The PDK used here is IHP SG13G2 with a modified .lib file: the timing, capacitance and power values were changed, while the .lef, .gds and wire RC files are unchanged. All results below are for the modified .lib, and differ from what the original PDK gives.

$ cat src/rtl/arp_table.sv
// arp_table -- ARP resolution table between the RX ARP parser and the TX builders.
//
// Learns IP->MAC bindings from ARP frames whose FCS checked good, asks the ARP
// TX builder for a reply when a request targets local_ip, and serves a
// one-cycle registered lookup port to the IP/UDP TX path.
//
// Optional feature macro: ARP_TABLE_AGING_EN
//   defined   -> per-entry age counter, reloaded on write, decremented on
//                age_tick, entry dropped when it reaches zero
//   undefined -> no counters, age_tick ignored
//
// Ports:
//   aclk, aresetn          clock, synchronous active-low reset
//   local_mac, local_ip    station addresses, static after reset
//   arp_data_done, rx_*    parsed ARP fields, valid with the done pulse
//   crc_valid, crc_error   FCS verdict for the frame just parsed
//   arp_resp_start, resp_* reply trigger and requester addresses
//   lkp_req, lkp_ip        lookup strobe and address
//   lkp_done/hit/mac       registered lookup result (mac is 0 on a miss)
//   age_tick               aging pulse
//   entry_count            number of valid entries
module arp_table #(
  parameter int DEPTH       = 4,
  parameter int AGE_MAX     = 300,
  parameter int FCS_TIMEOUT = 64
) (
  input  logic                       aclk,
  input  logic                       aresetn,
  input  logic [47:0]                local_mac,
  input  logic [31:0]                local_ip,
  input  logic                       arp_data_done,
  input  logic [15:0]                rx_opcode,
  input  logic [47:0]                rx_sha,
  input  logic [31:0]                rx_spa,
  input  logic [31:0]                rx_tpa,
  input  logic                       crc_valid,
  input  logic                       crc_error,
  output logic                       arp_resp_start,
  output logic [47:0]                resp_mac_d_addr,
  output logic [31:0]                resp_ip_d_addr,
  input  logic                       lkp_req,
  input  logic [31:0]                lkp_ip,
  output logic                       lkp_done,
  output logic                       lkp_hit,
  output logic [47:0]                lkp_mac,
  input  logic                       age_tick,
  output logic [$clog2(DEPTH+1)-1:0] entry_count
);

  localparam int IW = $clog2(DEPTH);
  localparam int CW = $clog2(DEPTH + 1);
  localparam int TW = $clog2(FCS_TIMEOUT + 1);
`ifdef ARP_TABLE_AGING_EN
  localparam int AW = $clog2(AGE_MAX + 1);
`endif

  typedef enum logic [1:0] {S_IDLE, S_WAIT_FCS, S_UPDATE, S_RESP} state_t;

  state_t          state_q, state_d;
  logic            isReq_q, isReq_d;
  logic [47:0]     sha_q, sha_d;
  logic [31:0]     spa_q, spa_d;
  logic [31:0]     tpa_q, tpa_d;
  logic [TW-1:0]   timer_q, timer_d;
  logic [IW-1:0]   victim_q, victim_d;

  logic [DEPTH-1:0] valid_q, valid_d;
  logic [31:0]      ip_q  [DEPTH];
  logic [31:0]      ip_d  [DEPTH];
  logic [47:0]      mac_q [DEPTH];
  logic [47:0]      mac_d [DEPTH];
`ifdef ARP_TABLE_AGING_EN
  logic [AW-1:0]    age_q [DEPTH];
  logic [AW-1:0]    age_d [DEPTH];
`endif

  logic          opcodeOk, load, toLocal;
  logic          matchHit, freeHit, lkpHit_d;
  logic [IW-1:0] matchIdx, freeIdx, wrIdx;
  logic          wrEn, respStart_d;
  logic [47:0]   lkpMac_d;
  logic [CW-1:0] count_d;

  // local_mac is carried for the reply builder's benefit only; the table
  // itself never needs it.
  logic unused_inputs;
  assign unused_inputs = ^{local_mac, age_tick};

  assign opcodeOk = (rx_opcode == 16'd1) || (rx_opcode == 16'd2);
  assign toLocal  = (tpa_q == local_ip);

  // A new ARP is captured when idle, or while waiting for a verdict as long as
  // no verdict arrives in the same cycle (the verdict belongs to the old frame).
  assign load = arp_data_done && opcodeOk &&
                ((state_q == S_IDLE) ||
                 ((state_q == S_WAIT_FCS) && !crc_valid && !crc_error));

  assign isReq_d = load ? (rx_opcode == 16'd1) : isReq_q;
  assign sha_d   = load ? rx_sha : sha_q;
  assign spa_d   = load ? rx_spa : spa_q;
  assign tpa_d   = load ? rx_tpa : tpa_q;

  // Parallel compares against the current table. Scanning from the top down
  // lets the lowest matching / free index win.
  always_comb begin
    matchHit = 1'b0;
    matchIdx = '0;
    freeHit  = 1'b0;
    freeIdx  = '0;
    lkpHit_d = 1'b0;
    lkpMac_d = '0;
    for (int i = DEPTH - 1; i >= 0; i--) begin
      if (valid_q[i] && (ip_q[i] == spa_q)) begin
        matchHit = 1'b1;
        matchIdx = IW'(i);
      end
      if (!valid_q[i]) begin
        freeHit = 1'b1;
        freeIdx = IW'(i);
      end
      if (valid_q[i] && (ip_q[i] == lkp_ip)) begin
        lkpHit_d = 1'b1;
        lkpMac_d = mac_q[i];
      end
    end
  end

  // Learn FSM: next state, timeout counter, write decision and reply trigger.
  always_comb begin
    state_d     = state_q;
    timer_d     = timer_q;
    victim_d    = victim_q;
    wrEn        = 1'b0;
    wrIdx       = '0;
    respStart_d = 1'b0;
    case (state_q)
      S_IDLE: begin
        if (load) begin
          timer_d = '0;
          state_d = S_WAIT_FCS;
        end
      end
      S_WAIT_FCS: begin
        if (crc_error) begin
          state_d = S_IDLE;
        end else if (crc_valid) begin
          state_d = S_UPDATE;
        end else if (load) begin
          timer_d = '0;
        end else if (timer_q == TW'(FCS_TIMEOUT - 1)) begin
          state_d = S_IDLE;
        end else begin
          timer_d = timer_q + 1'b1;
        end
      end
      S_UPDATE: begin
        // A zero sender address is a probe and must never be learned.
        if (spa_q != '0) begin
          if (matchHit) begin
            wrEn  = 1'b1;
            wrIdx = matchIdx;
          end else if (toLocal) begin
            wrEn = 1'b1;
            if (freeHit) begin
              wrIdx = freeIdx;
            end else begin
              wrIdx    = victim_q;
              victim_d = (victim_q == IW'(DEPTH - 1)) ? '0 : victim_q + 1'b1;
            end
          end
        end
        if (isReq_q && toLocal) begin
          respStart_d = 1'b1;
          state_d     = S_RESP;
        end else begin
          state_d = S_IDLE;
        end
      end
      S_RESP: begin
        state_d = S_IDLE;
      end
      default: begin
        state_d = S_IDLE;
      end
    endcase
  end

  // Table next state. A write always wins over aging of the same entry, so a
  // write coinciding with age_tick leaves a full lifetime.
  always_comb begin
    valid_d = valid_q;
    ip_d    = ip_q;
    mac_d   = mac_q;
`ifdef ARP_TABLE_AGING_EN
    age_d   = age_q;
`endif
    for (int i = 0; i < DEPTH; i++) begin
      if (wrEn && (wrIdx == IW'(i))) begin
        valid_d[i] = 1'b1;
        ip_d[i]    = spa_q;
        mac_d[i]   = sha_q;
`ifdef ARP_TABLE_AGING_EN
        age_d[i]   = AW'(AGE_MAX);
      end else if (age_tick && valid_q[i] && (age_q[i] != '0)) begin
        age_d[i] = age_q[i] - 1'b1;
        if (age_q[i] == AW'(1)) begin
          valid_d[i] = 1'b0;
        end
`endif
      end
    end
    count_d = '0;
    for (int i = 0; i < DEPTH; i++) begin
      count_d = count_d + CW'(valid_d[i]);
    end
  end

  always_ff @(posedge aclk) begin
    if (!aresetn) begin
      state_q         <= S_IDLE;
      isReq_q         <= 1'b0;
      sha_q           <= '0;
      spa_q           <= '0;
      tpa_q           <= '0;
      timer_q         <= '0;
      victim_q        <= '0;
      valid_q         <= '0;
      arp_resp_start  <= 1'b0;
      resp_mac_d_addr <= '0;
      resp_ip_d_addr  <= '0;
      lkp_done        <= 1'b0;
      lkp_hit         <= 1'b0;
      lkp_mac         <= '0;
      entry_count     <= '0;
      for (int i = 0; i < DEPTH; i++) begin
        ip_q[i]  <= '0;
        mac_q[i] <= '0;
`ifdef ARP_TABLE_AGING_EN
        age_q[i] <= '0;
`endif
      end
    end else begin
      state_q        <= state_d;
      isReq_q        <= isReq_d;
      sha_q          <= sha_d;
      spa_q          <= spa_d;
      tpa_q          <= tpa_d;
      timer_q        <= timer_d;
      victim_q       <= victim_d;
      valid_q        <= valid_d;
      ip_q           <= ip_d;
      mac_q          <= mac_d;
`ifdef ARP_TABLE_AGING_EN
      age_q          <= age_d;
`endif
      entry_count    <= count_d;
      arp_resp_start <= respStart_d;
      if (respStart_d) begin
        resp_mac_d_addr <= sha_q;
        resp_ip_d_addr  <= spa_q;
      end
      lkp_done <= lkp_req;
      if (lkp_req) begin
        lkp_hit <= lkpHit_d;
        lkp_mac <= lkpMac_d;
      end
    end
  end

endmodule

$ cat config.mk
export PLATFORM = ihp-sg13g2
export DESIGN_NAME = arp_table
export DESIGN_NICKNAME = d
export VERILOG_FILES = /design/src/rtl/arp_table.sv
export SDC_FILE = /design/constraint.sdc
export NUM_CORES = 1
export LEC_CHECK = 0
export BUFFER_PORTS_ARGS = -buffer_cell sg13g2_buf_4
export CAP_MARGIN = 20
export CORE_MARGIN = 24
export CORE_UTILIZATION = 40
export DETAILED_ROUTE_END_ITERATION = 8
export GPL_TIMING_DRIVEN = 1
export LIB_FILES = /design/modified/sg13g2_stdcell_typ_1p20V_25C.lib
export SLEW_MARGIN = 20
export SYNTH_ARGS = -nofsm -noshare
export SYNTH_HDL_FRONTEND = slang
export SYNTH_SLANG_ARGS = --single-unit
$ cat constraint.sdc
create_clock -name aclk -period 3.3 [get_ports aclk]
set_input_delay 0.66 -clock aclk [delete_from_list [all_inputs] [get_ports aclk]]
set_output_delay 0.66 -clock aclk [all_outputs]
set_load 0.02 [all_outputs]
$ cat ihp-sg13g2_excerpts/config.mk
# Some lines of ihp-sg13g2/config.mk
# A value set with ?= is a default, which the design's own settings replace.
export DONT_USE_CELLS += \
sg13g2_lgcp_1 \
sg13g2_sighold \
sg13g2_slgcp_1 \
sg13g2_dfrbp_2
export MIN_ROUTING_LAYER    ?= Metal2
export MAX_ROUTING_LAYER    ?= Metal5
$ cat ihp-sg13g2_excerpts/tech.lef
# Some lines of ihp-sg13g2/lef/sg13g2_tech.lef
LAYER Metal2
  TYPE ROUTING ;
  DIRECTION VERTICAL ;
  PITCH 0.48 ;
  WIDTH 0.20 ;
END Metal2
LAYER Metal3
  TYPE ROUTING ;
  DIRECTION HORIZONTAL ;
  PITCH 0.42 ;
  WIDTH 0.20 ;
END Metal3
LAYER Metal4
  TYPE ROUTING ;
  DIRECTION VERTICAL ;
  PITCH 0.48 ;
  WIDTH 0.20 ;
END Metal4
LAYER Metal5
  TYPE ROUTING ;
  DIRECTION HORIZONTAL ;
  PITCH 0.42 ;
  WIDTH 0.20 ;
END Metal5
# Some lines of ihp-sg13g2/lef/sg13g2_stdcell.lef
SITE CoreSite
  CLASS CORE ;
  SIZE 0.48 BY 3.78 ;
END CoreSite
$ cat ihp-sg13g2_excerpts/setRC.tcl
# Some lines of ihp-sg13g2/setRC.tcl
# Resistance in kohm and capacitance in pF, per um of wire. Final timing uses extracted values instead.
set_layer_rc -layer Metal2 -resistance 2.53519E-03 -capacitance 1.69121E-04
set_layer_rc -layer Metal3 -resistance 1.54329E-03 -capacitance 1.82832E-04
set_layer_rc -layer Metal4 -resistance 6.31424E-04 -capacitance 1.66454E-04
set_layer_rc -layer Metal5 -resistance 6.84051E-04 -capacitance 8.57431E-05
set_wire_rc -signal -resistance 2.07259E-03 -capacitance 1.73072E-04
set_wire_rc -clock -resistance 2.48603E-03 -capacitance 1.44812E-04
$ cat ihp-sg13g2_excerpts/modified/cells.lib
/* modified .lib (not the original values) */
/* Excerpt of the modified library that the flow read. Cells: for some kinds of gate, the type with
   the most instances after synthesis (run 1). It also covers part of the worst setup path after
   layout (run 1). Delay tables are given for some arcs of that path, cut to the rows and columns
   near its slews and loads. Where several tables fit an arc's edges, the slowest sets its delay;
   tables that set no delay on this path are left out. Further tables are examples, with their first
   few index points only. Everything else is left out. */
/* /design/modified/sg13g2_stdcell_typ_1p20V_25C.lib (modified) */
library (sg13g2_stdcell_typ_1p20V_25C) {
  delay_model : table_lookup;
  capacitive_load_unit (1,pf);
  leakage_power_unit : "1pW";
  time_unit : "1ns";
  voltage_unit : "1V";
  input_threshold_pct_fall : 50;
  input_threshold_pct_rise : 50;
  nom_voltage : 1.2;
  output_threshold_pct_fall : 50;
  output_threshold_pct_rise : 50;
  slew_lower_threshold_pct_fall : 20;
  slew_lower_threshold_pct_rise : 20;
  slew_upper_threshold_pct_fall : 80;
  slew_upper_threshold_pct_rise : 80;
  power_lut_template (POWER_7x7ds1) {
    variable_1 : input_transition_time;
    variable_2 : total_output_net_capacitance;
  }
  lu_table_template (TIMING_DELAY_7x7ds1) {
    variable_1 : input_net_transition;
    variable_2 : total_output_net_capacitance;
  }
  power_lut_template (passive_POWER_7x1ds1) {
    variable_1 : input_transition_time;
  }
  cell (sg13g2_a21oi_1) {
    area : 9.072;
    cell_leakage_power : 141.951;
    pin (Y) {
      direction : "output";
      function : "!((A1*A2)+B1)";
      max_capacitance : 0.3;
      internal_power () {
        related_pin : "B1";
        rise_power (POWER_7x7ds1) {
          index_1 ("0.0186, 0.0966, 0.174");
          index_2 ("0.001, 0.0234");
          values ( \
            "0.00130082, 0.00156036", \
            "0.00126634, 0.00141601", \
            "0.00135567, 0.0013716" \
          );
        }
      }
    }
    pin (A1) {
      direction : "input";
      capacitance : 0.00388796;
    }
    pin (A2) {
      direction : "input";
      capacitance : 0.00393384;
    }
    pin (B1) {
      direction : "input";
      capacitance : 0.00371299;
    }
  }
  cell (sg13g2_a221oi_1) {
    area : 14.5152;
    pin (Y) {
      direction : "output";
      function : "!((A1*A2)+(B1*B2)+C1)";
      max_capacitance : 0.3;
      timing () {
        related_pin : "A1";
        timing_sense : negative_unate;
        timing_type : combinational;
        when : "(A2 * B1 * !B2 * !C1)";
        cell_rise (TIMING_DELAY_7x7ds1) {
          index_1 ("0.0966, 0.174");
          index_2 ("0.0234, 0.039");
          values ( \
            "0.408738, 0.575613", \
            "0.436511, 0.60374" \
          );
        }
      }
    }
    pin (A1) {
      direction : "input";
      capacitance : 0.00382685;
    }
    pin (A2) {
      direction : "input";
      capacitance : 0.00387319;
    }
    pin (B1) {
      direction : "input";
      capacitance : 0.00377264;
    }
    pin (B2) {
      direction : "input";
      capacitance : 0.00389656;
    }
    pin (C1) {
      direction : "input";
      capacitance : 0.00368411;
    }
  }
  cell (sg13g2_and2_1) {
    area : 9.072;
    cell_leakage_power : 231.185;
    pin (X) {
      direction : "output";
      function : "(A*B)";
      max_capacitance : 0.3;
      timing () {
        related_pin : "B";
        timing_sense : positive_unate;
        timing_type : combinational;
        cell_fall (TIMING_DELAY_7x7ds1) {
          index_1 ("0.0186, 0.0966");
          index_2 ("0.001, 0.0234");
          values ( \
            "0.058987, 0.113246", \
            "0.0934713, 0.148816" \
          );
        }
      }
    }
    pin (A) {
      direction : "input";
      capacitance : 0.0030765;
    }
    pin (B) {
      direction : "input";
      capacitance : 0.00306871;
    }
  }
  cell (sg13g2_buf_1) {
    area : 7.2576;
    cell_leakage_power : 170.991;
    pin (X) {
      direction : "output";
      function : "A";
      max_capacitance : 0.3;
      timing () {
        related_pin : "A";
        timing_sense : positive_unate;
        timing_type : combinational;
        cell_rise (TIMING_DELAY_7x7ds1) {
          index_1 ("0.0186, 0.0966, 0.174, 0.3294");
          index_2 ("0.001, 0.0234");
          values ( \
            "0.0825035, 0.191423", \
            "0.137737, 0.247718", \
            "0.172288, 0.283493", \
            "0.220627, 0.336489" \
          );
        }
      }
    }
    pin (A) {
      direction : "input";
      capacitance : 0.0024671;
    }
  }
  cell (sg13g2_dfrbpq_1) {
    area : 48.9888;
    cell_leakage_power : 852.562;
    pin (Q) {
      direction : "output";
      function : "IQ";
      max_capacitance : 0.3;
    }
    pin (CLK) {
      direction : "input";
      capacitance : 0.00307434;
      internal_power () {
        rise_power (passive_POWER_7x1ds1) {
          index_1 ("0.0186, 0.0966, 0.174");
          values ( \
            "0.00673855, 0.0065029, 0.00651901" \
          );
        }
      }
    }
    pin (D) {
      direction : "input";
      capacitance : 0.00157578;
    }
    pin (RESET_B) {
      direction : "input";
      capacitance : 0.00564619;
    }
    ff (IQ,IQN) {
      clear : "RESET_B'";
      clocked_on : "CLK";
      next_state : "D";
    }
  }
  cell (sg13g2_dfrbpq_2) {
    area : 50.8032;
    pin (Q) {
      direction : "output";
      function : "IQ";
      max_capacitance : 0.6;
      timing () {
        related_pin : "CLK";
        timing_sense : non_unate;
        timing_type : rising_edge;
        cell_rise (TIMING_DELAY_7x7ds1) {
          index_1 ("0.0186, 0.0966");
          index_2 ("0.0468, 0.078, 0.1296");
          values ( \
            "0.289486, 0.342193, 0.428839", \
            "0.33491, 0.387576, 0.474336" \
          );
        }
      }
    }
    pin (CLK) {
      direction : "input";
      capacitance : 0.00308476;
    }
    pin (D) {
      direction : "input";
      capacitance : 0.00157984;
    }
    pin (RESET_B) {
      direction : "input";
      capacitance : 0.0056951;
    }
    ff (IQ,IQN) {
      clear : "RESET_B'";
      clocked_on : "CLK";
      next_state : "D";
    }
  }
  cell (sg13g2_inv_1) {
    area : 5.4432;
    cell_leakage_power : 71.8236;
    pin (Y) {
      direction : "output";
      function : "!(A)";
      max_capacitance : 0.3;
      timing () {
        related_pin : "A";
        timing_sense : negative_unate;
        timing_type : combinational;
        cell_rise (TIMING_DELAY_7x7ds1) {
          index_1 ("0.0186, 0.0966, 0.174");
          index_2 ("0.001, 0.0234, 0.039");
          values ( \
            "0.0250889, 0.103574, 0.156327", \
            "0.0485967, 0.155402, 0.210257", \
            "0.0603403, 0.196457, 0.257709" \
          );
        }
      }
    }
    pin (A) {
      direction : "input";
      capacitance : 0.00329757;
    }
  }
  cell (sg13g2_mux2_1) {
    area : 18.144;
    cell_leakage_power : 312.851;
    pin (X) {
      direction : "output";
      function : "(!S*A0)+(S*A1)";
      max_capacitance : 0.3;
      timing () {
        related_pin : "S";
        timing_sense : negative_unate;
        timing_type : combinational;
        when : "(A0 * !A1)";
        cell_fall (TIMING_DELAY_7x7ds1) {
          index_1 ("0.0966, 0.174");
          index_2 ("0.001, 0.0234");
          values ( \
            "0.197791, 0.273697", \
            "0.222256, 0.298026" \
          );
        }
      }
    }
    pin (A0) {
      direction : "input";
      capacitance : 0.00294738;
    }
    pin (A1) {
      direction : "input";
      capacitance : 0.00305769;
    }
    pin (S) {
      direction : "input";
      capacitance : 0.00535333;
    }
  }
  cell (sg13g2_nand2_1) {
    area : 7.2576;
    cell_leakage_power : 127.556;
    pin (Y) {
      direction : "output";
      function : "!(A*B)";
      max_capacitance : 0.3;
      internal_power () {
        related_pin : "B";
        rise_power (POWER_7x7ds1) {
          index_1 ("0.0186, 0.0966, 0.174");
          index_2 ("0.001, 0.0234");
          values ( \
            "0.00180306, 0.00193944", \
            "0.00166205, 0.00181361", \
            "0.00176959, 0.00175661" \
          );
        }
      }
    }
    pin (A) {
      direction : "input";
      capacitance : 0.00303023;
    }
    pin (B) {
      direction : "input";
      capacitance : 0.00312703;
    }
  }
  cell (sg13g2_nand4_1) {
    area : 10.8864;
    pin (Y) {
      direction : "output";
      function : "!(A*B*C*D)";
      max_capacitance : 0.3;
      timing () {
        related_pin : "B";
        timing_sense : negative_unate;
        timing_type : combinational;
        cell_fall (TIMING_DELAY_7x7ds1) {
          index_1 ("0.0186, 0.0966, 0.174");
          index_2 ("0.001, 0.0234");
          values ( \
            "0.0940146, 0.328941", \
            "0.128178, 0.371217", \
            "0.152508, 0.411305" \
          );
        }
      }
    }
    pin (A) {
      direction : "input";
      capacitance : 0.00301458;
    }
    pin (B) {
      direction : "input";
      capacitance : 0.00316086;
    }
    pin (C) {
      direction : "input";
      capacitance : 0.00318052;
    }
    pin (D) {
      direction : "input";
      capacitance : 0.00314931;
    }
  }
  cell (sg13g2_nor2_1) {
    area : 7.2576;
    cell_leakage_power : 124.385;
    pin (Y) {
      direction : "output";
      function : "!(A+B)";
      max_capacitance : 0.3;
    }
    pin (A) {
      direction : "input";
      capacitance : 0.00310149;
    }
    pin (B) {
      direction : "input";
      capacitance : 0.00297744;
    }
  }
  cell (sg13g2_nor3_2) {
    area : 16.3296;
    pin (Y) {
      direction : "output";
      function : "!(A+B+C)";
      max_capacitance : 0.6;
      timing () {
        related_pin : "A";
        timing_sense : negative_unate;
        timing_type : combinational;
        cell_rise (TIMING_DELAY_7x7ds1) {
          index_1 ("0.0186, 0.0966, 0.174");
          index_2 ("0.001, 0.0468, 0.078");
          values ( \
            "0.0921629, 0.362357, 0.543614", \
            "0.125255, 0.39847, 0.580383", \
            "0.144903, 0.427163, 0.609129" \
          );
        }
      }
    }
    pin (A) {
      direction : "input";
      capacitance : 0.00587488;
    }
    pin (B) {
      direction : "input";
      capacitance : 0.00586684;
    }
    pin (C) {
      direction : "input";
      capacitance : 0.00568329;
    }
  }
  cell (sg13g2_o21ai_1) {
    area : 9.072;
    cell_leakage_power : 141.837;
    pin (Y) {
      direction : "output";
      function : "!((A1+A2)*B1)";
      max_capacitance : 0.3;
      timing () {
        related_pin : "A1";
        timing_sense : negative_unate;
        timing_type : combinational;
        cell_rise (TIMING_DELAY_7x7ds1) {
          index_1 ("0.0186, 0.0966");
          index_2 ("0.001, 0.0234");
          values ( \
            "0.10561, 0.353331", \
            "0.15065, 0.404531" \
          );
        }
      }
    }
    pin (A1) {
      direction : "input";
      capacitance : 0.00293325;
    }
    pin (A2) {
      direction : "input";
      capacitance : 0.00290632;
    }
    pin (B1) {
      direction : "input";
      capacitance : 0.00279238;
    }
  }
  cell (sg13g2_or4_1) {
    area : 14.5152;
    cell_leakage_power : 155.136;
    pin (X) {
      direction : "output";
      function : "(A+B+C+D)";
      max_capacitance : 0.3;
      timing () {
        related_pin : "A";
        timing_sense : positive_unate;
        timing_type : combinational;
        cell_rise (TIMING_DELAY_7x7ds1) {
          index_1 ("0.0186, 0.0966, 0.174");
          index_2 ("0.001, 0.0234, 0.039");
          values ( \
            "0.0925435, 0.187952, 0.248485", \
            "0.151563, 0.246762, 0.307316", \
            "0.192347, 0.289237, 0.349571" \
          );
        }
      }
    }
    pin (A) {
      direction : "input";
      capacitance : 0.00339008;
    }
    pin (B) {
      direction : "input";
      capacitance : 0.00327127;
    }
    pin (C) {
      direction : "input";
      capacitance : 0.00322835;
    }
    pin (D) {
      direction : "input";
      capacitance : 0.0031208;
    }
  }
  cell (sg13g2_tiehi) {
    area : 7.2576;
    cell_leakage_power : 81.8732;
    pin (L_HI) {
      direction : "output";
      function : "1";
    }
  }
  cell (sg13g2_xnor2_1) {
    area : 14.5152;
    cell_leakage_power : 434.33;
    pin (Y) {
      direction : "output";
      function : "!(A^B)";
      max_capacitance : 0.3;
    }
    pin (A) {
      direction : "input";
      capacitance : 0.00758942;
    }
    pin (B) {
      direction : "input";
      capacitance : 0.00686922;
    }
  }
  cell (sg13g2_xor2_1) {
    area : 14.5152;
    pin (X) {
      direction : "output";
      function : "(A^B)";
      max_capacitance : 0.3;
      timing () {
        related_pin : "A";
        timing_sense : non_unate;
        timing_type : combinational;
        cell_fall (TIMING_DELAY_7x7ds1) {
          index_1 ("0.0966, 0.174");
          index_2 ("0.001, 0.0234, 0.039");
          values ( \
            "0.129016, 0.310395, 0.423936", \
            "0.162498, 0.367257, 0.485434" \
          );
        }
      }
    }
    pin (A) {
      direction : "input";
      capacitance : 0.00775611;
    }
    pin (B) {
      direction : "input";
      capacitance : 0.00693307;
    }
  }
}
# results with the modified .lib
* Yosys cells after proc, flatten, opt, wreduce, memory -nomap -nowiden
Cells that the tools add are included.
** Storage, ports and cells
- Flip-flop bits (word level) :: 582
- Output and inout port bits :: 134
- Word-level logic and storage cells :: 136
** Cells by class
- Bitwise logic cells :: 2
- Add/subtract/negate cells :: 5
- Equal/unequal tests :: 25
- Muxes and demuxes :: 53
- Reductions and logical operators :: 28
** Operators by type and width (number)
- $eq A32 B32 Y1 :: 9
- $mux W48 :: 4
- $mux W2 :: 20
- $mux W7 :: 5
- $reduce_bool A32 Y1 :: 1
- $mux W1 :: 22
- $logic_and A1 B1 Y1 :: 17
- $eq A16 B1 Y1 const B :: 1
- $eq A16 B2 Y1 const B :: 1
- $pmux W7 S2 :: 1
- $eq A2 B2 Y1 const B :: 5
- $reduce_and A5 Y1 :: 2
- $pmux W2 S4 :: 1
- $add A7 B1 Y7 const B :: 1
- $eq A7 B6 Y1 const B :: 1
- $ne A2 B2 Y1 const B :: 3
- $eq A2 B1 Y1 const B :: 2
- $logic_not A2 Y1 :: 2
- $ne A4 B3 Y1 const B :: 1
- $ne A4 B4 Y1 const B :: 1
- $add A2 B1 Y3 :: 1
- $add A3 B1 Y3 :: 1
- $ne A3 B3 Y1 const B :: 1
- $reduce_and A3 Y1 :: 1
- 6 further kinds :: 9

* Logic depth before layout (Yosys ltp)
Gate-level depths: netlist (run 1).
- Word-level depth :: 15
- Depth in mapped cells :: 16
- Gate-level depth less buffers :: 10

* Least setup slack after synthesis (run 1)
No wires, ideal clock.
- Kind :: input -> register
- Start point :: input port lkp_ip[15]
- End point :: register lkp_mac[17]
- Library setup time :: 0.143 ns
- Stages on the path :: 13
- Path slack :: 0.133 ns
- Data required time :: 3.157 ns
- Path buffers :: 4
- Data arrival time :: 3.024 ns
- Cell sequence :: buf_2 > xor2_1 > nor4_1 > nand2_1 > nor4_1 > nand4_1 > buf_2 > buf_4 > buf_1 > mux2_1 > a221oi_1 > a21oi_1 > and2_1
** On the way
- Longest elaborated chain between the ends :: 6
** RTL lines
- from (decl) :: RTL line 42 : input logic [31:0] lkp_ip,
- $eq A32 B32 Y1 :: RTL line 121 : if (valid_q[i] && (ip_q[i] == lkp_ip)) begin
- $logic_and A1 B1 Y1 :: RTL line 121
- $mux W48 (3 in a row) :: RTL line 121
- $mux W48 (*) :: RTL line 121
- to (signal assigned) :: RTL line 265 : lkp_mac <= lkpMac_d;
- to (decl) :: RTL line 45 : output logic [47:0] lkp_mac,
Every way passes the cells marked *; elsewhere a longest branch is shown, timed or not.
A chain may end at the register's enable or synchronous reset.

* Worst setup path after layout (run 1)
- Start point :: register spa_q[15]
- End point :: register mac_q[102] (netlist name)
** On the way
- Longest elaborated chain between the ends :: 11
** RTL lines
- from (decl) :: RTL line 62 : logic [31:0] spa_q, spa_d;
- from (signal assigned) :: RTL line 246 : spa_q <= spa_d;
- $eq A32 B32 Y1 :: RTL line 113 : if (valid_q[i] && (ip_q[i] == spa_q)) begin
- $logic_and A1 B1 Y1 :: RTL line 113
- $mux W2 or $mux W1 (tied branches) (4 in a row) :: RTL line 113
- $mux W2 :: RTL line 159 : if (matchHit) begin
- $mux W2 :: RTL line 158 : if (spa_q != '0) begin
- $mux W2 :: RTL line 136 : case (state_q)
- $eq A2 B1 Y1 :: RTL line 198 : if (wrEn && (wrIdx == IW'(i))) begin
- $logic_and A1 B1 Y1 (*) :: RTL line 198
- to (signal assigned) :: RTL line 252 : mac_q <= mac_d;
- to (decl) :: RTL line 70 : logic [47:0] mac_q [DEPTH];
Marked as above.

* The excerpt's cells in the synthesized netlist (run 1)
** Instances and area
- nand2_1 :: number 606, total area 4398.1 um2
- dfrbpq_1 :: number 582, total area 28511.5 um2
- a21oi_1 :: number 516, total area 4681.2 um2
- buf_1 :: number 217, total area 1574.9 um2
- o21ai_1 :: number 178, total area 1614.8 um2
- xnor2_1 :: number 163, total area 2366.0 um2
- nor2_1 :: number 159, total area 1154.0 um2
- xor2_1 :: number 127, total area 1843.4 um2
- and2_1 :: number 108, total area 979.8 um2
- mux2_1 :: number 101, total area 1832.5 um2
- nand4_1 :: number 54, total area 587.9 um2
- a221oi_1 :: number 49, total area 711.2 um2
- inv_1 :: number 15, total area 81.6 um2
- or4_1 :: number 9, total area 130.6 um2
- nor3_2 :: number 1, total area 16.3 um2
- tiehi :: number 1, total area 7.3 um2
- other types (19) :: number 497, total area 5301.5 um2
- total :: number 3383, total area 55792.6 um2

* Cell delays on the worst setup path of the routed design (run 1)
Extracted parasitics: loads include the wires, and delays are computed at the effective capacitance, not at the whole load.
** Launch
- Kind :: register -> register
- Launch clock arrival :: 0.6397 ns
** Arcs
- dfrbpq_2 :: pins CLK -> Q, transitions rise -> rise, input wire delay 0.0000 ns, input transition 0.0465 ns, output load 0.0605 pF, arc delay 0.3273 ns
- buf_1 :: pins A -> X, transitions rise -> rise, input wire delay 0.0017 ns, input transition 0.1561 ns, output load 0.0200 pF, arc delay 0.2581 ns
- xor2_1 :: pins A -> X, transitions rise -> fall, input wire delay 0.0002 ns, input transition 0.1497 ns, output load 0.0128 pF, arc delay 0.2562 ns
- nor4_2 :: pins C -> Y, transitions fall -> rise, input wire delay 0.0002 ns, input transition 0.1805 ns, output load 0.0051 pF, arc delay 0.2080 ns
- nand4_1 :: pins B -> Y, transitions rise -> fall, input wire delay 0.0000 ns, input transition 0.1699 ns, output load 0.0134 pF, arc delay 0.2944 ns
- buf_1 :: pins A -> X, transitions fall -> fall, input wire delay 0.0001 ns, input transition 0.2586 ns, output load 0.0092 pF, arc delay 0.2360 ns
- nor3_2 :: pins A -> Y, transitions fall -> rise, input wire delay 0.0002 ns, input transition 0.0728 ns, output load 0.0280 pF, arc delay 0.2750 ns
- nand2_2 :: pins A -> Y, transitions rise -> fall, input wire delay 0.0010 ns, input transition 0.2842 ns, output load 0.0134 pF, arc delay 0.1568 ns
- a221oi_1 :: pins A1 -> Y, transitions fall -> rise, input wire delay 0.0003 ns, input transition 0.1182 ns, output load 0.0235 pF, arc delay 0.4173 ns
- buf_2 :: pins A -> X, transitions rise -> rise, input wire delay 0.0003 ns, input transition 0.4227 ns, output load 0.0271 pF, arc delay 0.3526 ns
- buf_16 :: pins A -> X, transitions rise -> rise, input wire delay 0.0008 ns, input transition 0.1248 ns, output load 0.1655 pF, arc delay 0.2232 ns
- buf_1 :: pins A -> X, transitions rise -> rise, input wire delay 0.0038 ns, input transition 0.0943 ns, output load 0.0119 pF, arc delay 0.1896 ns
- mux2_1 :: pins S -> X, transitions rise -> fall, input wire delay 0.0002 ns, input transition 0.0968 ns, output load 0.0084 pF, arc delay 0.2229 ns
- and2_1 :: pins B -> X, transitions fall -> fall, input wire delay 0.0001 ns, input transition 0.0612 ns, output load 0.0073 pF, arc delay 0.0933 ns
** At the end point
- Data arrival time :: 4.1597 ns
- Data required time :: 3.7981 ns
- Path slack :: -0.3616 ns

# results with the modified .lib
==> results of run 1 <==
-- placed cells by master, fill, tap and decap left out, types with 4 or more instances in the layout --
cell type	instances
tiehi	582
dfrbpq_1	565
nand2_1	452
buf_1	440
a21oi_1	411
buf_4	352
buf_16	218
o21ai_1	178
nand2b_1	173
xnor2_1	163
nand2_2	155
nor2_1	143
xor2_1	127
and2_1	107
a21oi_2	106
mux2_1	101
buf_8	92
buf_2	61
nor4_1	56
nand4_1	54
a221oi_1	49
nor2b_1	23
nor4_2	19
nor2_2	19
nor2b_2	18
nand3_1	17
dfrbpq_2	17
inv_1	14
nor3_1	12
or4_1	9
and3_1	5
a22oi_1	4
-- cells by family (layout without fill, tap and decap cells) --
| family | after synthesis | in the layout | share of synthesized area |
|---|---|---|---|
| simple gates | 1277 | 1277 | 0.1898 |
| compound gates | 749 | 749 | 0.1269 |
| flops | 582 | 582 | 0.5110 |
| buf+inv | 383 | 1179 | 0.06394 |
| xor+xnor | 290 | 290 | 0.07545 |
| mux | 101 | 101 | 0.03285 |
| other cells | 1 | 582 | 0.0001301 |
-- layer usage --
metal / wire length, um / share of wire / vias to the layer above / global-route usage
Metal1: - / - / 13970 / -
Metal5: 204 / 0.0014 / - / 0
Metal4: 6330 / 0.042 / 23 / 0.003010
Metal3: 71130 / 0.47 / 721 / 0.1854
Metal2: 72400 / 0.48 / 12510 / 0.2462
-- synth_stat cells, types with 2 or more instances --
library cell  count  share of area
a21oi_1         516          0.084
nand2b_1        173          0.028
buf_2            85          0.014
a221oi_1         49          0.013
nand3b_1          3        0.00068
or2_1             2        0.00033
nor3_1           13         0.0021
buf_1           217          0.028
inv_1            15         0.0015
and3_1            6         0.0014
nand4_1          54          0.011
xor2_1          127          0.033
xnor2_1         163          0.042
and2_1          108          0.018
or3_1             3        0.00068
o21ai_1         178          0.029
nand2_1         606          0.079
nand3_1          17         0.0028
mux2_1          101          0.033
or4_1             9         0.0023
buf_4            46          0.012
a22oi_1           4        0.00078
nor4_1           72          0.014
and4_1            3        0.00078
nor2b_1          41         0.0067
nor2_1          159          0.021
buf_8            20         0.0085
dfrbpq_1        582           0.51
nor2_2            3        0.00059
nor4_2            3         0.0012
-- through the flow --
stage | instances | util | hold slack [ps] | worst slack (ps) | power (mW)
5_1_grt | 4760 | 0.5705 | 162.6 | -642.8 | 12.90
6_report | 4760 | 0.5705 | 269.7 | -361.6 | 12.54
3_3_place_gp | 4579 | 0.4930 | 362.0 | -877.3 | 6.418
2_1_floorplan | 3964 | - | 343.8 | 133.4 | 6.158
3_5_place_dp | 4588 | 0.4935 | 365.5 | -975.0 | 6.419
4_1_cts | 4729 | 0.5580 | 157.4 | -326.5 | 12.57
-- flip-flops by register name, indices dropped and copies added (netlist names), 2 cells and up --
name / flops
resp_mac_d_addr: 48
valid_q: 4
entry_count: 3
victim_q: 2
ip_q: 128
resp_ip_d_addr: 32
sha_q: 48
state_q: 2
timer_q: 7
tpa_q: 32
lkp_mac: 48
spa_q: 32
mac_q: 192
-- power by group --
group / switching [mW] / internal, mW / total, mW
clock network: 2.39 / 3.78 / 6.17
logic: 0.340 / 0.195 / 0.536
registers: 0.0144 / 5.81 / 5.83
-- repair_timing --
item / CTS / global route
setup buffers: 44 / 43
pin swaps: 181 / 150
gates resized for setup: 447 / 208
hold buffers: 0 / 0
endpoints found under the setup margin: 398 / 445
-- critical path, delay by kind of cell (launching register included) --
family | cells | cell delay [ps]
XOR/XNOR | 1 | 260
flip-flops | 1 | 330
AND/OR/NAND/NOR | 5 | 1020
AO/OA/AOI/OAI | 1 | 420
multiplexers | 1 | 220
buffers and inverters | 5 | 1260
-- layout make-up --
class	instances	area, sq um	area share
flip-flops and latches	582	28540	0.3617
multi-input cells	2417	25140	0.3186
repair buffers	1066	16510	0.2093
clock buffers	97	4400	0.05575
tie cells	582	4224	0.05352
inverters	15	83.46	0.001058
clock inverters	1	7.258	0.00009197
-- final timing paths --
path,startpoint,slack [ps],cells after the start,endpoint
worst min register to register,timer_q[6],380,2,timer_q[6]
worst max register to register,spa_q[15],-360,13,mac_q[102]
worst min-delay path,rx_sha[26],270,3,sha_q[26]
worst max-delay path,spa_q[15],-360,13,mac_q[102]
==> metrics.md, run 1 <==
| Metric | Value |
|---|---|
| Status | finished, violations left |
| Startpoint Class | flip-flop |
| Post-DP Area | 68270 sq um |
| Drt pass-1 iters | 5 |
| Core outline area | 138300 sq um |
| CP Max Fanout | 8 |
| Crit path DAT | 4160 ps |
| Share of layout cells above drive strength 1 | 0.2233 |
| Seq/Total Area, Yosys | 0.5110 |
| Leak | 6345 nW |
| Row cnt | 98 |
| Syn Inst Count | 3383 |
| Clk_skew | 35.42 ps |
| Worst min path class | in -> reg |
| Initial core utilization | 0.4033 |
| DRC viols | 0 |
| Num tapcells | 0 |
| Post-synthesis register bit count | 582 |
| Post-DP HPWL | 116600 um |
| Endpoints failing hold | 0 |
| Max-cap viol count | 0 |
| Worst skew pair latency | 660 ps |
| Finished Cell Area | 78920 sq um |
| Clk Tree Root Cell | buf_16 |
| CTS tree | done |
| Area grow syn2layout | 41.44% |
| Final WS setup | -361.6 ps |
| Vias | 27220 |
| Ports | 381 |
| Largest net degree at the start of global routing | 17 |
| Antenna violations before repair | 0 |
| CP cell instances | buf_1, xor2_1, nor4_2, nand4_1, buf_1, nor3_2, nand2_2, a221oi_1, buf_2, buf_16, buf_1, mux2_1, and2_1 |
| Number of diodes | 0 |
| Grt ovf | 0 |
| Pins over their fanout limit | 1 |
| Final ANT Viol Nets | 0 |
| Critical path's slowest cell | a221oi_1 |
| FILL cells | 7244 |
| Pwr dens | 158.9 nW/um^2 |
| Worst slew margin | 0.6883 |
| Die Ht | 421.5 um |
| Vias per cell | 5.719 |
| 1st-iter DRT viols | 1506 |
| Failing checks | max-fanout violations, negative setup slack |
| Worst setup path category | reg -> reg |
| CTS Buffer Depth | 3 |
| Port Buffers | 331 |
| Tot GR Track Use | 0.1073 |
| Syn. warnings | 1 |
| Clock sinks | 582 |
| Slew Viols, Final | 0 |
| Die ar. | 177600 sq um |
| Die width | 421.5 um |
| Num CTS Buffers | 90 |
| Detailed Route WL | 150100 um |
| Setup TNS | -73900 ps |
| First-pass GRT wire length | 217700 um |
| Avg Cell Area, Syn | 16.49 sq um |
| Slew @ Worst Pin | 781.6 ps |
| Htree depth | 4 |
| Gpl congestion | 0.5754 |
| CP peak stage delay | 420 ps |
| Final worst path period need | 3662 ps |
| Setup violators final | 337 |
| Maximum vdd drop | 7.601 mV |
| CP Capture Type | flip-flop |
| CP required | 3800 ps |
| Unique masters post-synth | 35 |
| Most frequent CP cell | buf_1 |
| Fmax | 273.1 MHz |
| Most used DFF post-synth | dfrbpq_1 |
| RSZ-0062 raised after global routing | true |
| Drt wl/cell | 31.53 um |
| Tcrit/Tclk final | 1.110 |
| Vias in the first global route | 28120 |
| Clock Pin Slew Worst Setup and Hold Paths | 50 ps |
| Post-Syn Area | 55790 sq um |
| Layout Nets | 5001 |
Power figures use the tool's default switching activity.
==> run 2: changes to the inputs <==
Settings changed: PLACE_DENSITY from default to 0.73.
# results with the modified .lib
==> run 2 against run 1 <==
- the flow still finishes with violations (max-fanout violations, negative setup slack)
- count of clock-buffer cells in the layout is the same
- die area is the same
- critical path depth grew 2
- hold slack lost 21 ps
- wire length shrank 0.76%
- register-to-register slack gained 180 ps
- clock skew grew 12 ps
==> metrics.md, run 2 (synthesis gave the netlist of run 1 again) <==
| Metric | Value |
|---|---|
| Comb pwr share | 0.043 |
| Tot GR Track Use | 0.1051 |
| CP Max Fanout | 4 |
| Number of diodes | 0 |
| Post-DP HPWL | 116800 um |
| WL Metal2 | 72780 um |
| Vias per cell | 5.725 |
| Regs by FF count | mac_q x192, ip_q x128 |
| Endpoints failing hold | 0 |
| Area grow syn2layout | 37.28% |
| Status | finished, violations left |
| Detailed Route WL | 148900 um |
| Core outline area | 138300 sq um |
| Switching fraction of total power | 0.2175 |
| Clk Tree Root Cell | buf_16 |
| Htree depth | 4 |
| Num tapcells | 0 |
| CTS Buffer Depth | 3 |
| Num CTS Buffers | 90 |
| Internal power | 9.792 mW |
| Final worst path period need | 3482 ps |
| Grt ovf | 0 |
| Top reg by flops | mac_q |
| Core Util, Final | 0.5537 |
| Max FFs per register | 192 |
| Max-cap viol count | 0 |
| 1st-iter DRT viols | 1734 |
| Worst slew margin | 0.7694 |
| Leading cell type in the layout, fill and taps excluded | tiehi |
| DRC viols | 0 |
| Row cnt | 98 |
| Maximum vdd drop | 4.486 mV |
| Share of layout cells above drive strength 1 | 0.1803 |
| First-pass GRT wire length | 212700 um |
| Clock network power share | 0.492 |
| Final ANT Viol Nets | 0 |
| Pwr dens | 163.5 nW/um^2 |
| Worst min path class | in -> reg |
| Worst setup path category | reg -> reg |
| Finished Cell Area | 76590 sq um |
| Ports | 381 |
| Initial core utilization | 0.4033 |
| Die width | 421.5 um |
| Die ar. | 177600 sq um |
| Drt pass-1 iters | 4 |
| Slew Viols, Final | 0 |
| Clock Pin Slew Worst Setup and Hold Paths | 50 ps |
| CTS tree | done |
| Clock sinks | 582 |
| Antenna violations before repair | 0 |
| Post-DP Area | 68410 sq um |
| NetSw | 2.723 mW |
| Vias in the first global route | 27370 |
| Die Ht | 421.5 um |
| Reg power frac | 0.465 |
| Metal4 wire length | 7100 um |
| CP Capture Type | flip-flop |
| Layout Nets | 5023 |
| Gpl congestion | 0.5996 |
| CP required | 3800 ps |
| Leak | 6447 nW |
| Port Buffers | 331 |
| Tcrit/Tclk final | 1.055 |
| Metal3 wire length | 68620 um |
| Failing checks | max-fanout violations, negative setup slack |
| Slew @ Worst Pin | 578.1 ps |
| Drt wl/cell | 31.14 um |
| Crit path DAT | 3980 ps |
| Fmax | 287.2 MHz |
| Worst skew pair latency | 670 ps |
| RSZ-0062 raised after global routing | true |
| Clk_skew | 47.56 ps |
| Final WS setup | -181.8 ps |
| Largest net degree at the start of global routing | 17 |
| Startpoint Class | flip-flop |
| Vias | 27380 |
| Pins over their fanout limit | 1 |
| Hold buffer count at cts | 0 |
| Setup violators final | 136 |
| Most frequent cells in the layout | tiehi (582), nand2_1 (578), dfrbpq_1 (540), a21oi_1 (491), buf_1 (489) |
==> run 2: layer usage <==
| metal | share of wire | global-route usage | vias to the layer above |
|---|---|---|---|
| Metal1 | - | - | 13980 |
| Metal2 | 0.49 | 0.2441 | 12420 |
| Metal4 | 0.048 | 0.002705 | 42 |
| Metal3 | 0.46 | 0.1791 | 939 |
| Metal5 | 0.0029 | 0.0004389 | - |
==> run 2: final timing paths <==
check | slack, ps | start | to | cells after the start
min reg2reg | 380 | timer_q[6] | timer_q[6] | 2
max reg2reg | -180 | ip_q[9] | entry_count[2] | 15
min | 250 | rx_sha[3] | sha_q[3] | 3
max | -180 | ip_q[9] | entry_count[2] | 15
==> run 2: worst max-delay path: stages (launching register included) <==
cell	delay, ps
dfrbpq_2	260
buf_8	160
xor2_1	190
buf_4	210
or4_1	300
nor3_2	180
nand4_1	280
buf_1	230
and3_1	110
nor4_2	190
buf_2	250
nor2_2	120
buf_2	200
buf_2	150
nor4_2	240
buf_2	240
==> run 2: area by class of cell <==
cell class | count | area, sq um
multi-input combinational | 2417 | 24340
tie | 582 | 4224
inverter | 15 | 83.46
fill | 7404 | 61740
sequential | 582 | 28590
clock buffer | 97 | 4400
timing repair buffer | 1088 | 14950
clock inverter | 1 | 7.258
==> run 2: power by group through the flow <==
stage | Combinational, mW | Clock, mW | Sequential [mW]
6_report | 0.532 | 6.16 | 5.83
5_1_grt | 0.582 | 6.50 | 5.82
4_1_cts | 0.509 | 6.22 | 5.83
3_5_place_dp | 0.506 | 0 | 5.91
3_3_place_gp | 0.504 | 0 | 5.91
2_1_floorplan | 0.239 | 0 | 5.92
==> run 2: per-stage QoR <==
step	cells	TNS, ps	hold slack [ps]	power [mW]	setup WS [ps]
5_1_grt	4782	-57150	48.78	12.90	-371.9
6_report	4782	-4097	248.3	12.52	-181.8
3_3_place_gp	4607	-247350	356.9	6.415	-942.4
4_1_cts	4729	-649.7	146.4	12.55	-88.96
2_1_floorplan	3964	0	343.8	6.158	133.4
3_5_place_dp	4609	-272220	365.1	6.417	-966.4
==> run 2: timing repair <==
| item | 4_1_cts | 5_1_grt |
|---|---|---|
| pin swaps | 38 | 157 |
| setup buffers | 26 | 56 |
| setup endpoints to repair | 376 | 399 |
| cloned | 0 | 0 |
| resized for setup | 99 | 275 |
==> run 3: changes to the inputs <==
Settings changed: CORE_ASPECT_RATIO from default to 1.75, PLACE_DENSITY 0.73 to 0.7.
Clock period 3.3 ns to 4.3 ns, I/O delays scaled along.
# results with the modified .lib
==> run 3 against run 2 <==
- the run ends with max-fanout violations unresolved
- critical path depth fell by 2
- die area up 0.80%
- count of clock-buffer cells in the layout stayed put
- worst setup slack improved by 490 ps
- critical endpoint is now mac_q[23]
- clock power fell by 23%
- sequential cell count is the same
- combinational power shrank 28%
- sequential power fell by 23%
- largest cell class unchanged
- first-iteration DRC count is 4.9% higher
==> metrics.md, run 3 (synthesis gave the netlist of run 1 again) <==
| Metric | Value |
|---|---|
| Final ANT Viol Nets | 0 |
| CP peak stage delay | 430 ps |
| CTS Buffer Depth | 3 |
| Metal3 wire length | 52760 um |
| Register Area | 28510 sq um |
| Worst reg2reg path depth | 13 |
| CP required | 4760 ps |
| Antenna violations before repair | 0 |
| Origin of the worst min-delay path | mac_q[20] |
| Port Buffers | 331 |
| Metal4 wire length | 12750 um |
| FILL cells | 7870 |
| Max FFs per register | 192 |
| Tcrit/Tclk final | 0.9290 |
| Vias per cell | 5.913 |
| Maximum vdd drop | 6.217 mV |
| Final worst path period need | 3995 ps |
| Worst skew pair latency | 650 ps |
| Pins over their fanout limit | 1 |
| Most frequent cells in the layout | nand2_1 (606), dfrbpq_1 (582), tiehi (582), a21oi_1 (516), buf_4 (358) |
| Post-DP HPWL | 113600 um |
| CP Capture Type | flip-flop |
| Num tapcells | 0 |
| Vias | 26630 |
| Fmax | 250.3 MHz |
| Hold Slack | 382.0 ps |
| Worst slew margin | 0.7975 |
| Clock Pin Slew Worst Setup and Hold Paths | 50 ps |
| PostCTS Resize Cnt | 0 |
| Worst reg2reg path endpoint | mac_q[23] |
| Clk_skew | 21.53 ps |
| Layout Nets | 4744 |
| Drt wl/cell | 31.22 um |
| Max-cap viol count | 0 |
| Top delay family on crit path | buffers and inverters |
| Drt pass-1 iters | 5 |
| Final Non-Filler Cells | 4503 |
| Top reg by flops | mac_q |
| Share of layout cells above drive strength 1 | 0.1332 |
| Slew Viols, Final | 0 |
| Vias in the first global route | 26210 |
| Grt ovf | 0 |
| First-pass GRT wire length | 204800 um |
| RSZ-0062 raised after global routing | false |
| CP Max Fanout | 8 |
| Critical path's slowest cell | dfrbpq_1 |
| Status | finished, violations left |
| Register-to-register path setup slack | 310 ps |
| Die width | 330.3 um |
| Failing checks | max-fanout violations |
| Initial core utilization | 0.4023 |
| Row cnt | 130 |
| Worst setup path category | reg -> reg |
| Worst min path class | reg -> reg |
| Leading cell type in the layout, fill and taps excluded | nand2_1 |
| Pwr dens | 135.2 nW/um^2 |
| Die Ht | 542.1 um |
| Crit path DAT | 4450 ps |
| Area grow syn2layout | 27.07% |
| Ports | 381 |
| Clock sinks | 582 |
| Hold EP | mac_q[20] |
| Gpl congestion | 0.5896 |
| Htree depth | 4 |
| CP cell instances | buf_2, xor2_1, nor4_1, nand4_1, or3_1, o21ai_1, buf_1, or4_1, buf_8, buf_4, buf_1, nand2_1, a21oi_1 |
| Num CTS Buffers | 90 |
| DRC viols | 0 |
| Die ar. | 179100 sq um |
| Clk Tree Root Cell | buf_16 |
| Most frequent CP cell | buf_1 |
| Largest net degree at the start of global routing | 17 |
| Setup violators final | 0 |
| Detailed Route WL | 140600 um |
| Area of the multi-input gates | 23710 sq um |
| Regs by FF count | mac_q x192, ip_q x128 |
| Dpl cells | 4404 |
| WL Metal2 | 75060 um |
| Slew @ Worst Pin | 507.8 ps |
| Tot GR Track Use | 0.1015 |
| Startpoint Class | flip-flop |
| Core outline area | 138700 sq um |
| Reg-to-reg startpoint | spa_q[4] |
| Number of diodes | 0 |
| Endpoints failing hold | 0 |
| CTS tree | done |
| Leak | 6732 nW |
| WHS Path Cells | 2 |
| Buf/Inv on CP | 5 |
| 1st-iter DRT viols | 1819 |
==> run 3: cell types whose count changed in the layout (fill, tap and decap cells not counted), sizes merged <==
cell and change:
buf -279
==> run 3: power by group <==
group	internal [mW]	switching [mW]
combinational	0.140	0.242
sequential	4.46	0.00821
clock	2.90	1.82
total	7.50	2.07
==> run 3: repair_timing <==
| action | CTS | global route |
|---|---|---|
| setup endpoints to repair | 0 | 1 |
| hold buffers | 0 | 0 |
| setup buffers | 0 | 1 |
==> run 3: worst min-delay path: cells and delay by family (launching register included) <==
kind	cells	cell delay, ps
simple gates	1	50
flops	1	220
compound gates	1	60
==> run 3: cell type report <==
type / instances / area share
clock inverters: 1 / 0.0001024
inverters: 15 / 0.001152
flip-flops and latches: 582 / 0.4022
clock buffers: 97 / 0.06206
tie cells: 582 / 0.05958
multi-input cells: 2417 / 0.3344
repair buffers: 809 / 0.1405
==> run 3: worst max path at each step <==
stage,depth (start not counted),start,to,slack (ps)
CTS,12,ip_q[118],mac_q[23],300
global placement,14,lkp_ip[27],lkp_mac[43],-90
finish,13,spa_q[4],mac_q[23],310
floorplan,13,lkp_ip[15],lkp_mac[17],930
global route,13,spa_q[4],mac_q[19],40
detailed placement,14,local_ip[31],mac_q[63],-130
==> run 3: layer usage <==
metal | GRT usage | part of all wire
Metal5 | 0 | 0.00011
Metal4 | 0.01948 | 0.091
Metal3 | 0.1356 | 0.38
Metal2 | 0.2652 | 0.53
==> run 3: per-stage QoR <==
step | TNS (ps) | power (mW) | util | setup WS [ps] | cell area, sq um
after detailed placement | -2300 | 4.906 | 0.4793 | -133.2 | 66480
after floorplan | 0 | 4.726 | - | 933.4 | 60010
after global routing | 0 | 9.867 | 0.5112 | 37.34 | 70890
after global placement | -1204 | 4.904 | 0.4792 | -89.95 | 66470
final | 0 | 9.584 | 0.5112 | 305.4 | 70890
after CTS | 0 | 9.625 | 0.5111 | 304.3 | 70890
